$ cat src/rtl/interp_span_sched.sv
// interp_span_sched
// Span sequencer for the perspective-correct attribute interpolator.
// It takes one span descriptor at a time and steps it pixel by pixel. It
// issues one interpolator request per pixel, with at most MAX_OUT requests
// outstanding. Each returning result is tagged with its pixel x and an
// end-of-span flag.
//
// Ports:
//   clk, rst_n                  clock, asynchronous active-low reset
//   span_valid / span_ready     descriptor handshake
//   span_x0, span_len           first pixel x, pixel count (0 allowed)
//   span_v, span_q              start v/w and 1/w
//   span_dv, span_dq            per-pixel gradients
//   ip_in_valid / ip_in_ready   request handshake to the interpolator
//   ip_init_v, ip_init_q        request base values
//   ip_dv_dx, ip_dq_dx          request gradients
//   ip_out_valid / ip_out_ready result handshake from the interpolator
//   ip_interp_v                 interpolated result
//   pix_valid / pix_ready       tagged result handshake to the fragment stage
//   pix_x, pix_v, pix_last      pixel x, result value, final-pixel flag
//   busy                        sequencer not idle
module interp_span_sched #(
  parameter int WIDTH   = 32,
  parameter int XW      = 12,
  parameter int LENW    = 12,
  parameter int MAX_OUT = 4
) (
  input  logic             clk,
  input  logic             rst_n,
  input  logic             span_valid,
  output logic             span_ready,
  input  logic [XW-1:0]    span_x0,
  input  logic [LENW-1:0]  span_len,
  input  logic [WIDTH-1:0] span_v,
  input  logic [WIDTH-1:0] span_q,
  input  logic [WIDTH-1:0] span_dv,
  input  logic [WIDTH-1:0] span_dq,
  output logic             ip_in_valid,
  input  logic             ip_in_ready,
  output logic [WIDTH-1:0] ip_init_v,
  output logic [WIDTH-1:0] ip_init_q,
  output logic [WIDTH-1:0] ip_dv_dx,
  output logic [WIDTH-1:0] ip_dq_dx,
  input  logic             ip_out_valid,
  output logic             ip_out_ready,
  input  logic [WIDTH-1:0] ip_interp_v,
  output logic             pix_valid,
  input  logic             pix_ready,
  output logic [XW-1:0]    pix_x,
  output logic [WIDTH-1:0] pix_v,
  output logic             pix_last,
  output logic             busy
);

  localparam int CW = $clog2(MAX_OUT + 1);
  localparam int PW = (MAX_OUT > 1) ? $clog2(MAX_OUT) : 1;

  localparam logic [CW-1:0]   CNT_ZERO = {CW{1'b0}};
  localparam logic [CW-1:0]   CNT_ONE  = {{(CW-1){1'b0}}, 1'b1};
  localparam logic [CW-1:0]   CNT_MAX  = CW'(MAX_OUT);
  localparam logic [PW-1:0]   PTR_ZERO = {PW{1'b0}};
  localparam logic [PW-1:0]   PTR_ONE  = {{(PW-1){1'b0}}, 1'b1};
  localparam logic [PW-1:0]   PTR_LAST = PW'(MAX_OUT - 1);
  localparam logic [LENW-1:0] LEN_ZERO = {LENW{1'b0}};
  localparam logic [LENW-1:0] LEN_ONE  = {{(LENW-1){1'b0}}, 1'b1};
  localparam logic [XW-1:0]   X_ZERO   = {XW{1'b0}};
  localparam logic [XW-1:0]   X_ONE    = {{(XW-1){1'b0}}, 1'b1};
  localparam logic [WIDTH-1:0] W_ZERO  = {WIDTH{1'b0}};

  typedef enum logic [1:0] {
    S_IDLE  = 2'd0,
    S_ISSUE = 2'd1,
    S_DRAIN = 2'd2
  } state_e;

  state_e           state_q, state_d;
  logic [CW-1:0]    cnt_q, cnt_d;
  logic [WIDTH-1:0] acc_v_q, acc_v_d;
  logic [WIDTH-1:0] acc_q_q, acc_q_d;
  logic [WIDTH-1:0] dv_q, dv_d;
  logic [WIDTH-1:0] dq_q, dq_d;
  logic [XW-1:0]    x_q, x_d;
  logic [LENW-1:0]  rem_q, rem_d;
  logic [PW-1:0]    wr_ptr_q, wr_ptr_d;
  logic [PW-1:0]    rd_ptr_q, rd_ptr_d;
  logic [XW-1:0]    tag_x_q    [MAX_OUT];
  logic [XW-1:0]    tag_x_d    [MAX_OUT];
  logic             tag_last_q [MAX_OUT];
  logic             tag_last_d [MAX_OUT];

  logic fifo_nonempty;
  logic credit_ok;
  logic issue_fire;
  logic pix_fire;
  logic span_fire;

  // Circular pointer advance over MAX_OUT entries (depth need not be a power of two).
  function automatic logic [PW-1:0] ptr_next(input logic [PW-1:0] p);
    if (p == PTR_LAST) begin
      return PTR_ZERO;
    end else begin
      return p + PTR_ONE;
    end
  endfunction

  // Handshake qualifiers. The FIFO fill always equals the outstanding count,
  // so the count doubles as the FIFO occupancy.
  always_comb begin
    fifo_nonempty = (cnt_q != CNT_ZERO);
    credit_ok     = (cnt_q < CNT_MAX);
    issue_fire    = (state_q == S_ISSUE) && credit_ok && ip_in_ready;
    pix_fire      = ip_out_valid && fifo_nonempty && pix_ready;
    span_fire     = span_valid && (state_q == S_IDLE);
  end

  // Outstanding-request counter: an issue and a return in the same cycle cancel.
  always_comb begin
    cnt_d = cnt_q;
    case ({issue_fire, pix_fire})
      2'b10:   cnt_d = cnt_q + CNT_ONE;
      2'b01:   cnt_d = cnt_q - CNT_ONE;
      default: cnt_d = cnt_q;
    endcase
  end

  // Tag FIFO: push {x, last} on issue, pop on the downstream handshake.
  always_comb begin
    tag_x_d    = tag_x_q;
    tag_last_d = tag_last_q;
    wr_ptr_d   = wr_ptr_q;
    rd_ptr_d   = rd_ptr_q;
    if (issue_fire) begin
      tag_x_d[wr_ptr_q]    = x_q;
      tag_last_d[wr_ptr_q] = (rem_q == LEN_ONE);
      wr_ptr_d             = ptr_next(wr_ptr_q);
    end else begin
      wr_ptr_d = wr_ptr_q;
    end
    if (pix_fire) begin
      rd_ptr_d = ptr_next(rd_ptr_q);
    end else begin
      rd_ptr_d = rd_ptr_q;
    end
  end

  // Sequencer next state. The accumulators start one gradient behind because
  // the interpolator adds the gradient to the base it receives.
  always_comb begin
    state_d = state_q;
    acc_v_d = acc_v_q;
    acc_q_d = acc_q_q;
    dv_d    = dv_q;
    dq_d    = dq_q;
    x_d     = x_q;
    rem_d   = rem_q;
    case (state_q)
      S_IDLE: begin
        if (span_fire && (span_len != LEN_ZERO)) begin
          acc_v_d = span_v - span_dv;
          acc_q_d = span_q - span_dq;
          dv_d    = span_dv;
          dq_d    = span_dq;
          x_d     = span_x0;
          rem_d   = span_len;
          state_d = S_ISSUE;
        end else begin
          state_d = S_IDLE;
        end
      end
      S_ISSUE: begin
        if (issue_fire) begin
          acc_v_d = acc_v_q + dv_q;
          acc_q_d = acc_q_q + dq_q;
          x_d     = x_q + X_ONE;
          rem_d   = rem_q - LEN_ONE;
          if (rem_q == LEN_ONE) begin
            state_d = S_DRAIN;
          end else begin
            state_d = S_ISSUE;
          end
        end else begin
          state_d = S_ISSUE;
        end
      end
      S_DRAIN: begin
        if (cnt_d == CNT_ZERO) begin
          state_d = S_IDLE;
        end else begin
          state_d = S_DRAIN;
        end
      end
      default: begin
        state_d = S_IDLE;
      end
    endcase
  end

  // State and datapath registers.
  always_ff @(posedge clk or negedge rst_n) begin
    if (!rst_n) begin
      state_q  <= S_IDLE;
      cnt_q    <= CNT_ZERO;
      acc_v_q  <= W_ZERO;
      acc_q_q  <= W_ZERO;
      dv_q     <= W_ZERO;
      dq_q     <= W_ZERO;
      x_q      <= X_ZERO;
      rem_q    <= LEN_ZERO;
      wr_ptr_q <= PTR_ZERO;
      rd_ptr_q <= PTR_ZERO;
    end else begin
      state_q  <= state_d;
      cnt_q    <= cnt_d;
      acc_v_q  <= acc_v_d;
      acc_q_q  <= acc_q_d;
      dv_q     <= dv_d;
      dq_q     <= dq_d;
      x_q      <= x_d;
      rem_q    <= rem_d;
      wr_ptr_q <= wr_ptr_d;
      rd_ptr_q <= rd_ptr_d;
    end
  end

  // Tag FIFO storage.
  always_ff @(posedge clk or negedge rst_n) begin
    if (!rst_n) begin
      for (int i = 0; i < MAX_OUT; i++) begin
        tag_x_q[i]    <= X_ZERO;
        tag_last_q[i] <= 1'b0;
      end
    end else begin
      for (int i = 0; i < MAX_OUT; i++) begin
        tag_x_q[i]    <= tag_x_d[i];
        tag_last_q[i] <= tag_last_d[i];
      end
    end
  end

  // Outputs. The return path is deliberately combinational (zero latency);
  // everything else comes straight from registers.
  always_comb begin
    span_ready   = (state_q == S_IDLE);
    busy         = (state_q != S_IDLE);
    ip_in_valid  = (state_q == S_ISSUE) && credit_ok;
    ip_init_v    = acc_v_q;
    ip_init_q    = acc_q_q;
    ip_dv_dx     = dv_q;
    ip_dq_dx     = dq_q;
    pix_valid    = ip_out_valid && fifo_nonempty;
    ip_out_ready = pix_ready && fifo_nonempty;
    pix_x        = tag_x_q[rd_ptr_q];
    pix_last     = tag_last_q[rd_ptr_q] && fifo_nonempty;
    pix_v        = ip_interp_v;
  end

endmodule

$ cat config.mk
export PLATFORM = asap7
export DESIGN_NAME = interp_span_sched
export DESIGN_NICKNAME = d
export VERILOG_FILES = /design/src/rtl/interp_span_sched.sv
export SDC_FILE = /design/constraint.sdc
export NUM_CORES = 1
export LEC_CHECK = 0
export BUFFER_PORTS_ARGS = -buffer_cell BUFx2_ASAP7_75t_R
export CORE_ASPECT_RATIO = 1.2
export CORE_MARGIN = 1
export CORE_UTILIZATION = 36
export CORNER = TC
export DETAILED_ROUTE_END_ITERATION = 8
export MAX_ROUTING_LAYER = M5
export PLACE_DENSITY = 0.61
export SETUP_SLACK_MARGIN = 20.0
export SYNTH_ARGS = -nofsm -noshare
export SYNTH_HDL_FRONTEND = slang
export SYNTH_SLANG_ARGS = --single-unit
$ cat constraint.sdc
# times in ps, capacitances in fF
create_clock -name clk -period 570 [get_ports clk]
set_clock_uncertainty 10 [all_clocks]
set_input_delay 57 -clock clk [delete_from_list [all_inputs] [get_ports clk]]
set_output_delay 57 -clock clk [all_outputs]
set_load 5 [all_outputs]
# ---- After elaboration in Yosys (flattened, before gate mapping)
# Cells that the tools add are included.
dict set report word_totals {
  in_bits 190
  reg_bits 213
  output_inout_bits 178
}
dict set report classes {
  n_bitwise 2
  n_lt_le_gt_ge 4
  mux 32
  reduce_logical 17
  n_eq_ne 9
  addsub 10
}
# cell count
set ops {}
lappend ops {{2-to-1 mux 32 bit} 4}
lappend ops {{case mux 32 bit (2 select lines)} 2}
lappend ops {{2-to-1 mux 12 bit} 7}
lappend ops {{adder 32 bit} 2}
lappend ops {{subtractor 32 bit} 2}
lappend ops {{bitwise mux 48 bit} 1}
lappend ops {{case mux 12 bit (2 select lines)} 2}
lappend ops {{binary-select mux 12 bit (select 2 bit)} 1}
lappend ops {{demux 12 bit (select 2 bit)} 1}
lappend ops {{adder 12 x 1 -> 12 bit (second input constant)} 1}
lappend ops {{== test 12 x 1 -> 1 bit (second input constant)} 1}
lappend ops {{nonzero test 12 bit} 1}
lappend ops {{subtractor 12 x 1 -> 12 bit (second input constant)} 1}
lappend ops {{2-to-1 mux 2 bit} 5}
lappend ops {{logical AND 1 bit} 9}
lappend ops {{== test 2 bit (second input constant)} 4}
lappend ops {{>= comparator 3 bit (second input constant)} 2}
lappend ops {{inverter 2 -> 3 bit} 2}
lappend ops {{case mux 2 bit (3 select lines)} 1}
lappend ops {{case mux 3 bit (2 select lines)} 1}
lappend ops {{adder 2 x 1 -> 2 bit (second input constant)} 2}
lappend ops {{bitwise mux 4 bit} 1}
lappend ops {{== test 2 x 1 -> 1 bit (second input constant)} 2}
lappend ops {{2-to-1 mux 1 bit} 4}
lappend ops {{14 further kinds} 15}

# ---- Logic depth before layout (Yosys ltp)
# Gate-level depths: netlist of the first run.
dict set report logic_depth {
  word_depth 8
  mapped_depth 13
}

# ---- Least setup slack after synthesis of the first run
# No wires, ideal clock.
dict set report synth_path {
  path_type {flip-flop to flip-flop}
  from {register acc_v_q[1], in the netlist ip_init_v[1]}
  to {register acc_v_q[30], in the netlist ip_init_v[30]}
  period_less_slack_ps 454.1
  path_buffers 0
  setup_time_ps 8.7
  t_required_ps 551.3
  stages_incl_launch_ff 12
  t_arrival_ps 435.3
  setup_slack_ps 115.9
  cell_sequence {DFFASRHQNx1 -> INVx1 -> FAx1 -> MAJx2 -> MAJx2 -> OAI21x1 -> AOI211x1 -> OA21x2 -> OR4x1 -> AND5x1 -> OA33x2 -> OR3x1}
}
dict set report synth_between {
  elab_chain_len 3
}
# item line
set synth_rtl {}
lappend synth_rtl {{from (decl)} 78} ;# logic [WIDTH-1:0] acc_v_q, acc_v_d;
lappend synth_rtl {{from (signal assigned)} 214} ;# acc_v_q <= acc_v_d;
lappend synth_rtl {{adder 32 bit} 172} ;# acc_v_d = acc_v_q + dv_q;
lappend synth_rtl {{2-to-1 mux 32 bit} 171} ;# if (issue_fire) begin
lappend synth_rtl {{case mux 32 bit (2 select lines)} 156} ;# case (state_q)
# Every way passes these cells. The select of a mux whose other input is x is not followed.
# A chain may end at the register's enable or synchronous reset.

# ---- Worst setup path after layout of the first run
dict set report layout_path {
  from {register acc_v_q[0], in the netlist ip_init_v[0]}
  to {register acc_v_q[30], in the netlist ip_init_v[30]}
}
# The elaborated chain is that of the path after synthesis.

==> results.md, run 1 <==
- Status: completed
- Fmax: ~2100 MHz
- Worst path slowest cell: DFFASRHQNx1
- Netlist cell types: 47
- Seq cells post-synth: approximately 210
- Storage cell area: ~80 µm²
- CTS tree: built
- Max Buffers Root-to-Sink: 3
- Dominant synthesized flop cell: DFFASRHQNx1
- Via density per instance: approximately 7.7
- Inst Count DP: 3168
- Seq/Total Area, Yosys: between 20% and 30%
- M3 wire len: ~4.4 mm
- DRT M2 WL: roughly 3.4 mm
- Routed Antenna Nets: 0
- Filler cells: 4569
- DRT Pass-1 Iters: 4
- Clk sinks: between 200 and 250
- Startpoint Class: register
- Pwr Density: between 10000 and 15000 nW/µm²
- Hold Path Class: input pin to register
- Max transition margin: ~40%
- Family with the most delay on the worst path: compound AO/OA/AOI/OAI gates
- N_diodes: 0
- H-tree depth: 1
- CTS buffer count: 16
- Multi-input gate area: 210.3 µm²
- Synthesis-to-finish area growth: 13.60%
- Max-cap violations: 0
- Period utilisation layout: a little over four fifths
- I/O Buffers: ~300
- Req. time, crit path: roughly 640 ps
- Largest net degree at the start of global routing: just over 90
- CP Depth: 11
- Compound-gate portion of the synthesized area: 28.91%
- Detailed Route WL: ~8.8 mm
- Hold Path Sink: ip_dq_dx[29]$_DFFE_PN0P_
- RSZ-0062 raised after global routing: false
- Share of cells above drive strength 1: 43.75%
- Crit Reg-Reg Startpoint: ip_init_v[0]$_DFFE_PN0P_
- Synth area leader: DFFASRHQNx1
- Critical path buffer and inverter count: 0
- Adder-cell area share of the yosys netlist: around 3.8%
- Crit path largest cell delay: between 70 and 80 ps
- Simple-Gate Fraction of Synth Area: between 20% and 30%
- Gr usage total: around an eighth
- Post-synth top area share: around 26%
- M4 wire length: around 740 µm
- Top-count cell post-synth: AND2x2
- Crit-path cells: NOR2x1, FAx1, MAJx2, MAJx2, OAI21x1, AOI211x1, OA21x2, OR4x1, AND5x1, OA33x2, OR3x1
- Lkg Pwr: 262.0 nW
- Vias after detailed routing: around 25000
- Asr flop ratio synth: between 90% and 100%
- DRC: 0
- Worst hold stages: 3
- Vias in the first global route: between 20000 and 25000
- Min-Delay Startpoint: span_dq[29]
- Non-Filler Instances: about 3300
- Clk slew on worst S/H paths: ~17 ps
- Syn Area/Cell: ~0.13 µm²
- R2R depth: 11
- Post-DR wirelength/cell: roughly 2.7 µm
- Synth top cells by count: AND2x2, INVx1, AO21x1, DFFASRHQNx1, XNOR2x2
- RR Endpoint: ip_init_v[30]$_DFFE_PN0P_
- Worst-path fanout max: 5
- Finished Cell Area: around 360 µm²
- Placed wire-length estimate: 6.961 mm
- First DRT Iteration DRCs: 602
- Largest family of logic cells by synthesized area: compound AO/OA/AOI/OAI gates
- Critical Path Sink Type: register
- Synth Instances: 2481
- Peak supply drop: just over 6 mV
- Final core occ: slightly above 40%
- Fin Setup TNS: 0 ps
- Post-Place Cell Area: 345.3 µm²
- Gpl congestion: just under 0.7
- Final hold vios: 0
- Die Span X: just under 30 µm
- Final net count: approximately 3200
- Synth top area cells: DFFASRHQNx1, AND2x2, XNOR2x2, AO21x1, XOR2x2
- CP Class: register to register
- Yosys Warn Count: 1
- GRT overflow: 0
- Chip Height: 34.37 µm
- Die area: 995.6 µm²
- Std-Cell Rows: between 100 and 150
- First-pass GRT wire length: 12.92 mm
- Buffer count from post-CTS setup fixing: 0
- Root buffer selected by CTS: BUFx8
- Xor/xnor cell area share of the yosys netlist: roughly 12%
- Most common cell on crit path: MAJx2
- Worst slew pin tran: 192.0 ps
- Number of I/O pins: between 300 and 400
- WP data arrival: around 550 ps
- Starting density of the core: around 36%
- Post-CTS resize count: 0
- Core area: between 800 and 900 µm²
- R2R Setup Slk: ~90 ps
- Fin crit period: ~480 ps
- Synthesized area: roughly 310 µm²
- Setup violators final: 0
- Clock latency on the worst-skew pair: around 87 ps
- Final-report max-slew violation count: 0
[cell families (layout without fill, tap and decap cells)]
logic type	count (synthesis)	in the layout
other cells	1	213
fa+ha+maj	88	88
buf+inv	414	688
xor+xnor	235	235
flops	213	213
simple gates	769	769
compound gates	761	761
[layer usage]
metal  up-vias  GRT usage [%]  part of all wire, %
M4         254          2.201                  8.4
M1        9327              -                    -
M5           0          1.692                  2.7
M3        1277          21.65                   50
M2       14420          24.10                   39
M6           0              -                    0
M7           -              -                    0
[report_power, final]
group | leakage, nW | internal, mW | total (mW) | switching [mW]
Sequential | 37.9 | 0.694 | 0.977 | 0.283
Clock | 9.73 | 0.221 | 0.402 | 0.181
Combinational | 214 | 1.22 | 2.55 | 1.33
Total | 262 | 2.13 | 3.93 | 1.79
[what timing repair did]
action,CTS,global route
hold buffers,65,5
endpoints found under the hold margin,139,5
endpoints found under the setup margin,0,0
[flip-flops by register name (all words and copies together) (netlist names)]
signal	count
cnt_q	3
ip_dq_dx	32
ip_dv_dx	32
ip_init_q	32
ip_init_v	32
rd_ptr_q	2
rem_q	12
state_q	2
tag_last_q	4
tag_x_q	48
wr_ptr_q	2
x_q	12
[cell usage in the layout, fill, tap and decap left out, types with 14 or more instances in the layout]
cell type,instances
MAJx2,83
BUFx2,374
OA21x2,89
OR3x1,63
OR4x1,14
OR2x2,65
AND4x1,41
AO31x2,24
NOR2x1,45
BUFx16f,14
OAI21x1,67
TIEHIx1,213
XNOR2x2,143
AOI211x1,18
DFFASRHQNx1,213
BUFx3,20
INVx1,261
XOR2x2,84
AO22x1,17
AND2x2,288
AND3x1,105
OAI22x1,18
AOI21x1,73
OA211x2,63
AO221x1,53
AO21x1,241
AOI22x1,29
NAND2x1,116
AO32x1,28
[stage by stage]
stage	hold WS (ps)	power [mW]	worst slack, ps
floorplan	25.84	3.114	115.9
global placement	47.42	3.514	101.4
detailed placement	47.82	3.521	97.63
CTS	0.01964	3.933	95.63
global route	0.01629	4.070	80.65
finish	4.449	3.928	89.15
[worst max-delay path by stage]
stage / startpoint / endpoint / slack [ps]
floorplan: ip_init_v[1]$_DFFE_PN0P_ / ip_init_v[30]$_DFFE_PN0P_ / 116
detailed placement: span_len[5] / ip_init_v[23]$_DFFE_PN0P_ / 98
global placement: span_len[5] / ip_init_v[23]$_DFFE_PN0P_ / 101
finish: ip_init_v[0]$_DFFE_PN0P_ / ip_init_v[30]$_DFFE_PN0P_ / 89
CTS: ip_init_v[0]$_DFFE_PN0P_ / ip_init_v[30]$_DFFE_PN0P_ / 96
global route: ip_init_v[0]$_DFFE_PN0P_ / ip_init_v[30]$_DFFE_PN0P_ / 81
[final cells by class]
cell class	count	share of cell area, %
tie cells	213	2.610
clock inverters	4	0.1797
multi-input cells	1853	58.92
repair buffers	398	8.348
inverters	263	3.231
well taps	298	2.434
clock buffers	23	1.658
flip-flops and latches	213	22.62
[worst register-to-register path: cells and delay by family, from the launching register on]
| family | cells | stage delay (ps) |
|---|---|---|
| AO/OA/AOI/OAI | 4 | 156 |
| adder cells (fa/ha/maj) | 3 | 97 |
| flip-flops | 1 | 75 |
| AND/OR/NAND/NOR | 4 | 131 |
Power figures use the tool's default switching activity.
==> run 2: changes to the inputs <==
Settings changed: ABC_AREA set to 1.
Clock period 570 ps to 505 ps, I/O delays scaled along.
==> results.md, run 2 <==
- Root buffer selected by CTS: BUFx8
- Routed Antenna Nets: 0
- Synth area leader: DFFASRHQNx1
- Worst hold stages: 5
- N_diodes: 0
- Seq/Total Area, Yosys: between 20% and 30%
- Largest net degree at the start of global routing: between 70 and 80
- Top-count cell post-synth: INVx1
- Vias in the first global route: ~24000
- Std-Cell Rows: ~120
- Worst-path fanout max: 71
- First-pass GRT wire length: 13.15 mm
- Crit Reg-Reg Startpoint: state_q[0]$_DFF_PN0_
- Internal power: about 1.3 mW
- H-tree depth: 1
- Period utilisation layout: between 80% and 90%
- Clock share of power: between 15 and 20%
- Gr usage total: between 10 and 15%
- Synthesized area: between 300 and 400 µm²
- WP data arrival: between 400 and 500 ps
- Pwr Density: 6275 nW/µm²
- R2R depth: 7
- First DRT Iteration DRCs: 348
- Share of cells above drive strength 1: between 20% and 30%
- DRC: 0
- Final core occ: 42.02%
- Startpoint Class: register
- Vias after detailed routing: between 20000 and 30000
- Seq cells post-synth: between 200 and 250
- Syn Area/Cell: between 0.1 and 0.15 µm²
- Asr flop ratio synth: between 90% and 100%
- Synth top area cells: DFFASRHQNx1, AOI21x1, NOR2x1, OAI21x1, NAND2x1
- Via density per instance: roughly 7
- Max-cap violations: 0
- Post-synth top area share: between 20% and 30%
- Most common cell after layout, fill and taps aside: INVx1
- Synth top cells by count: INVx1, NOR2x1, AOI21x1, NAND2x1, AO21x1
- Lkg Pwr: roughly 310 nW
- Placed wire-length estimate: 7.178 mm
- CTS tree: built
- Final hold vios: 0
- Max Buffers Root-to-Sink: 3
- Commonest non-fill, non-tap cells in the layout: INVx1, BUFx2, NOR2x1
- GRT overflow: 0
- Finished Cell Area: 381.9 µm²
- Critical path buffer and inverter count: 3
- Starting density of the core: 36.39%
- I/O Buffers: 303
- Net Sw Frac: between 40% and 50%
- Hold Path Sink: rem_q[1]$_DFFE_PN0P_
- Gpl congestion: between 0.6 and 0.7
- Fin Setup TNS: 0 ps
- Dominant synthesized flop cell: DFFASRHQNx1
- RSZ-0062 raised after global routing: false
- Core area: 908.9 µm²
- Worst path slowest cell: INVx4
- Combinational Power Share: 51.9%
- Crit path largest cell delay: 83 ps
- Max reg flops: between 40 and 50
- Register share of total power: a little under a third
- Final net count: roughly 3700
- Clock latency on the worst-skew pair: 90 ps
- Chip Height: 35.21 µm
- Clk sinks: around 210
- Most flops, register: tag_x_q
- Post-DR wirelength/cell: 2.280 µm
- Setup violators final: 0
- Req. time, crit path: between 500 and 600 ps
- Yosys Warn Count: 1
- R2R Setup Slk: roughly 70 ps
- Fmax: 2297 MHz
- Synth Instances: 2916
- Inst Count DP: 3637
- Number of I/O pins: roughly 370
- Critical Path Sink Type: register
- Crit-path cells: NOR2x2, BUFx6f, INVx4, BUFx6f, AOI21x1, AOI21x1, AOI21x1
- Peak supply drop: ~3.2 mV
- Synthesis-to-finish area growth: 15.45%
- Min-Delay Startpoint: span_len[1]
- DRT Pass-1 Iters: 4
- Status: completed
- Final-report max-slew violation count: 0
- Die Span X: between 20 and 30 µm
- Non-Filler Instances: 3822
- CP Class: register to register
- Fin crit period: roughly 440 ps
- Filler cells: 5032
- Multi-input gate area: 218.4 µm²
- Post-Place Cell Area: ~360 µm²
- NetSw: ~1.0 mW
- Clk slew on worst S/H paths: roughly 16 ps
- RR Endpoint: ip_init_q[28]$_DFFE_PN0P_
- Most common cell on crit path: AOI21x1
- Family with the most delay on the worst path: buffers and inverters
- Netlist cell types: 37
- Worst slew pin tran: just under 300 ps
- Detailed Route WL: 8.716 mm
- Die area: 1045 µm²
- Hold Path Class: input pin to register
- Max transition margin: a little over 8%
- CTS buffer count: 15
- Storage cell area: 80.74 µm²
-- run 2: changes by cell type in the layout (fill, tap and decap cells not counted), moves of 53 or more --
cell	change
NAND2x1	+175
AO221x1	-53
OAI21x1	+160
AND3x1	-82
OA211x2	-60
MAJx2	-64
AOI21x1	+256
XNOR2x2	-73
NOR2x1	+357
INVx1	+249
AND2x2	-143
BUFx2	+87
-- run 2: how the worst max path moves through the flow --
stage / to / cells past startpoint / slack (ps) / from
global placement: ip_init_q[0]$_DFFE_PN0P_ / 7 / 85 / state_q[0]$_DFF_PN0_
CTS: ip_init_q[0]$_DFFE_PN0P_ / 7 / 81 / state_q[0]$_DFF_PN0_
finish: ip_init_q[28]$_DFFE_PN0P_ / 7 / 70 / state_q[0]$_DFF_PN0_
global route: ip_init_q[28]$_DFFE_PN0P_ / 7 / 63 / state_q[0]$_DFF_PN0_
detailed placement: ip_init_q[0]$_DFFE_PN0P_ / 7 / 83 / state_q[0]$_DFF_PN0_
floorplan: ip_init_v[10]$_DFFE_PN0P_ / 11 / 125 / ip_dv_dx[1]$_DFFE_PN0P_
-- run 2: layout make-up --
type | instances | area share [%]
clock buffers | 19 | 1.317
clock inverters | 7 | 0.2100
inverters | 515 | 5.925
multi-input cells | 2069 | 57.20
flip-flops and latches | 213 | 21.14
well taps | 306 | 2.337
tie cells | 213 | 2.440
repair buffers | 480 | 9.430
-- run 2: timing repair --
action                                 4_1_cts  5_1_grt
hold buffers                               159        0
setup buffers                                0        0
endpoints found under the hold margin      156        0
setup endpoints to repair                    0        0
-- run 2: per-layer routing --
layer / up-vias / track usage [%] / wire length [µm]
M1: 10160 / - / -
M4: 267 / 1.685 / 719
M6: 0 / - / 0
M5: 0 / 1.768 / 258
M7: - / - / 0
M2: 14290 / 23.30 / 3411
M3: 1287 / 21.04 / 4327
-- run 2: cells by family (layout without fill, tap and decap cells) --
group	after synthesis	in the layout	share of synthesized area [%]
AND/OR/NAND/NOR	942	942	25.82
AO/OA/AOI/OAI	924	924	30.47
buffers and inverters	633	1021	9.542
flip-flops	213	213	24.41
XOR/XNOR	179	179	8.687
adder cells (fa/ha/maj)	24	24	1.062
other	1	213	0.01322
-- run 2: power by group through the flow --
stage / registers, mW / clock network (mW) / logic (mW)
final: 0.727 / 0.425 / 1.24
after global routing: 0.735 / 0.447 / 1.31
after CTS: 0.728 / 0.431 / 1.25
after detailed placement: 0.738 / 0 / 1.23
after global placement: 0.739 / 0 / 1.22
after floorplan: 0.710 / 0 / 1.05
-- run 2: per-stage QoR --
step / setup WS (ps) / power, mW / hold slack, ps
finish: 69.69 / 2.396 / 6.534
global route: 62.88 / 2.488 / 1.543
CTS: 81.31 / 2.409 / 0.9433
detailed placement: 83.43 / 1.964 / 47.57
global placement: 84.97 / 1.961 / 47.09
floorplan: 124.8 / 1.763 / 19.34
-- run 2: worst reg2reg max path, stage by stage (launching register included) --
cell and delay, ps:
DFFASRHQNx1 79, NOR2x2 19, BUFx6f 59, INVx4 103
BUFx6f 58, AOI21x1 51, AOI21x1 16, AOI21x1 17
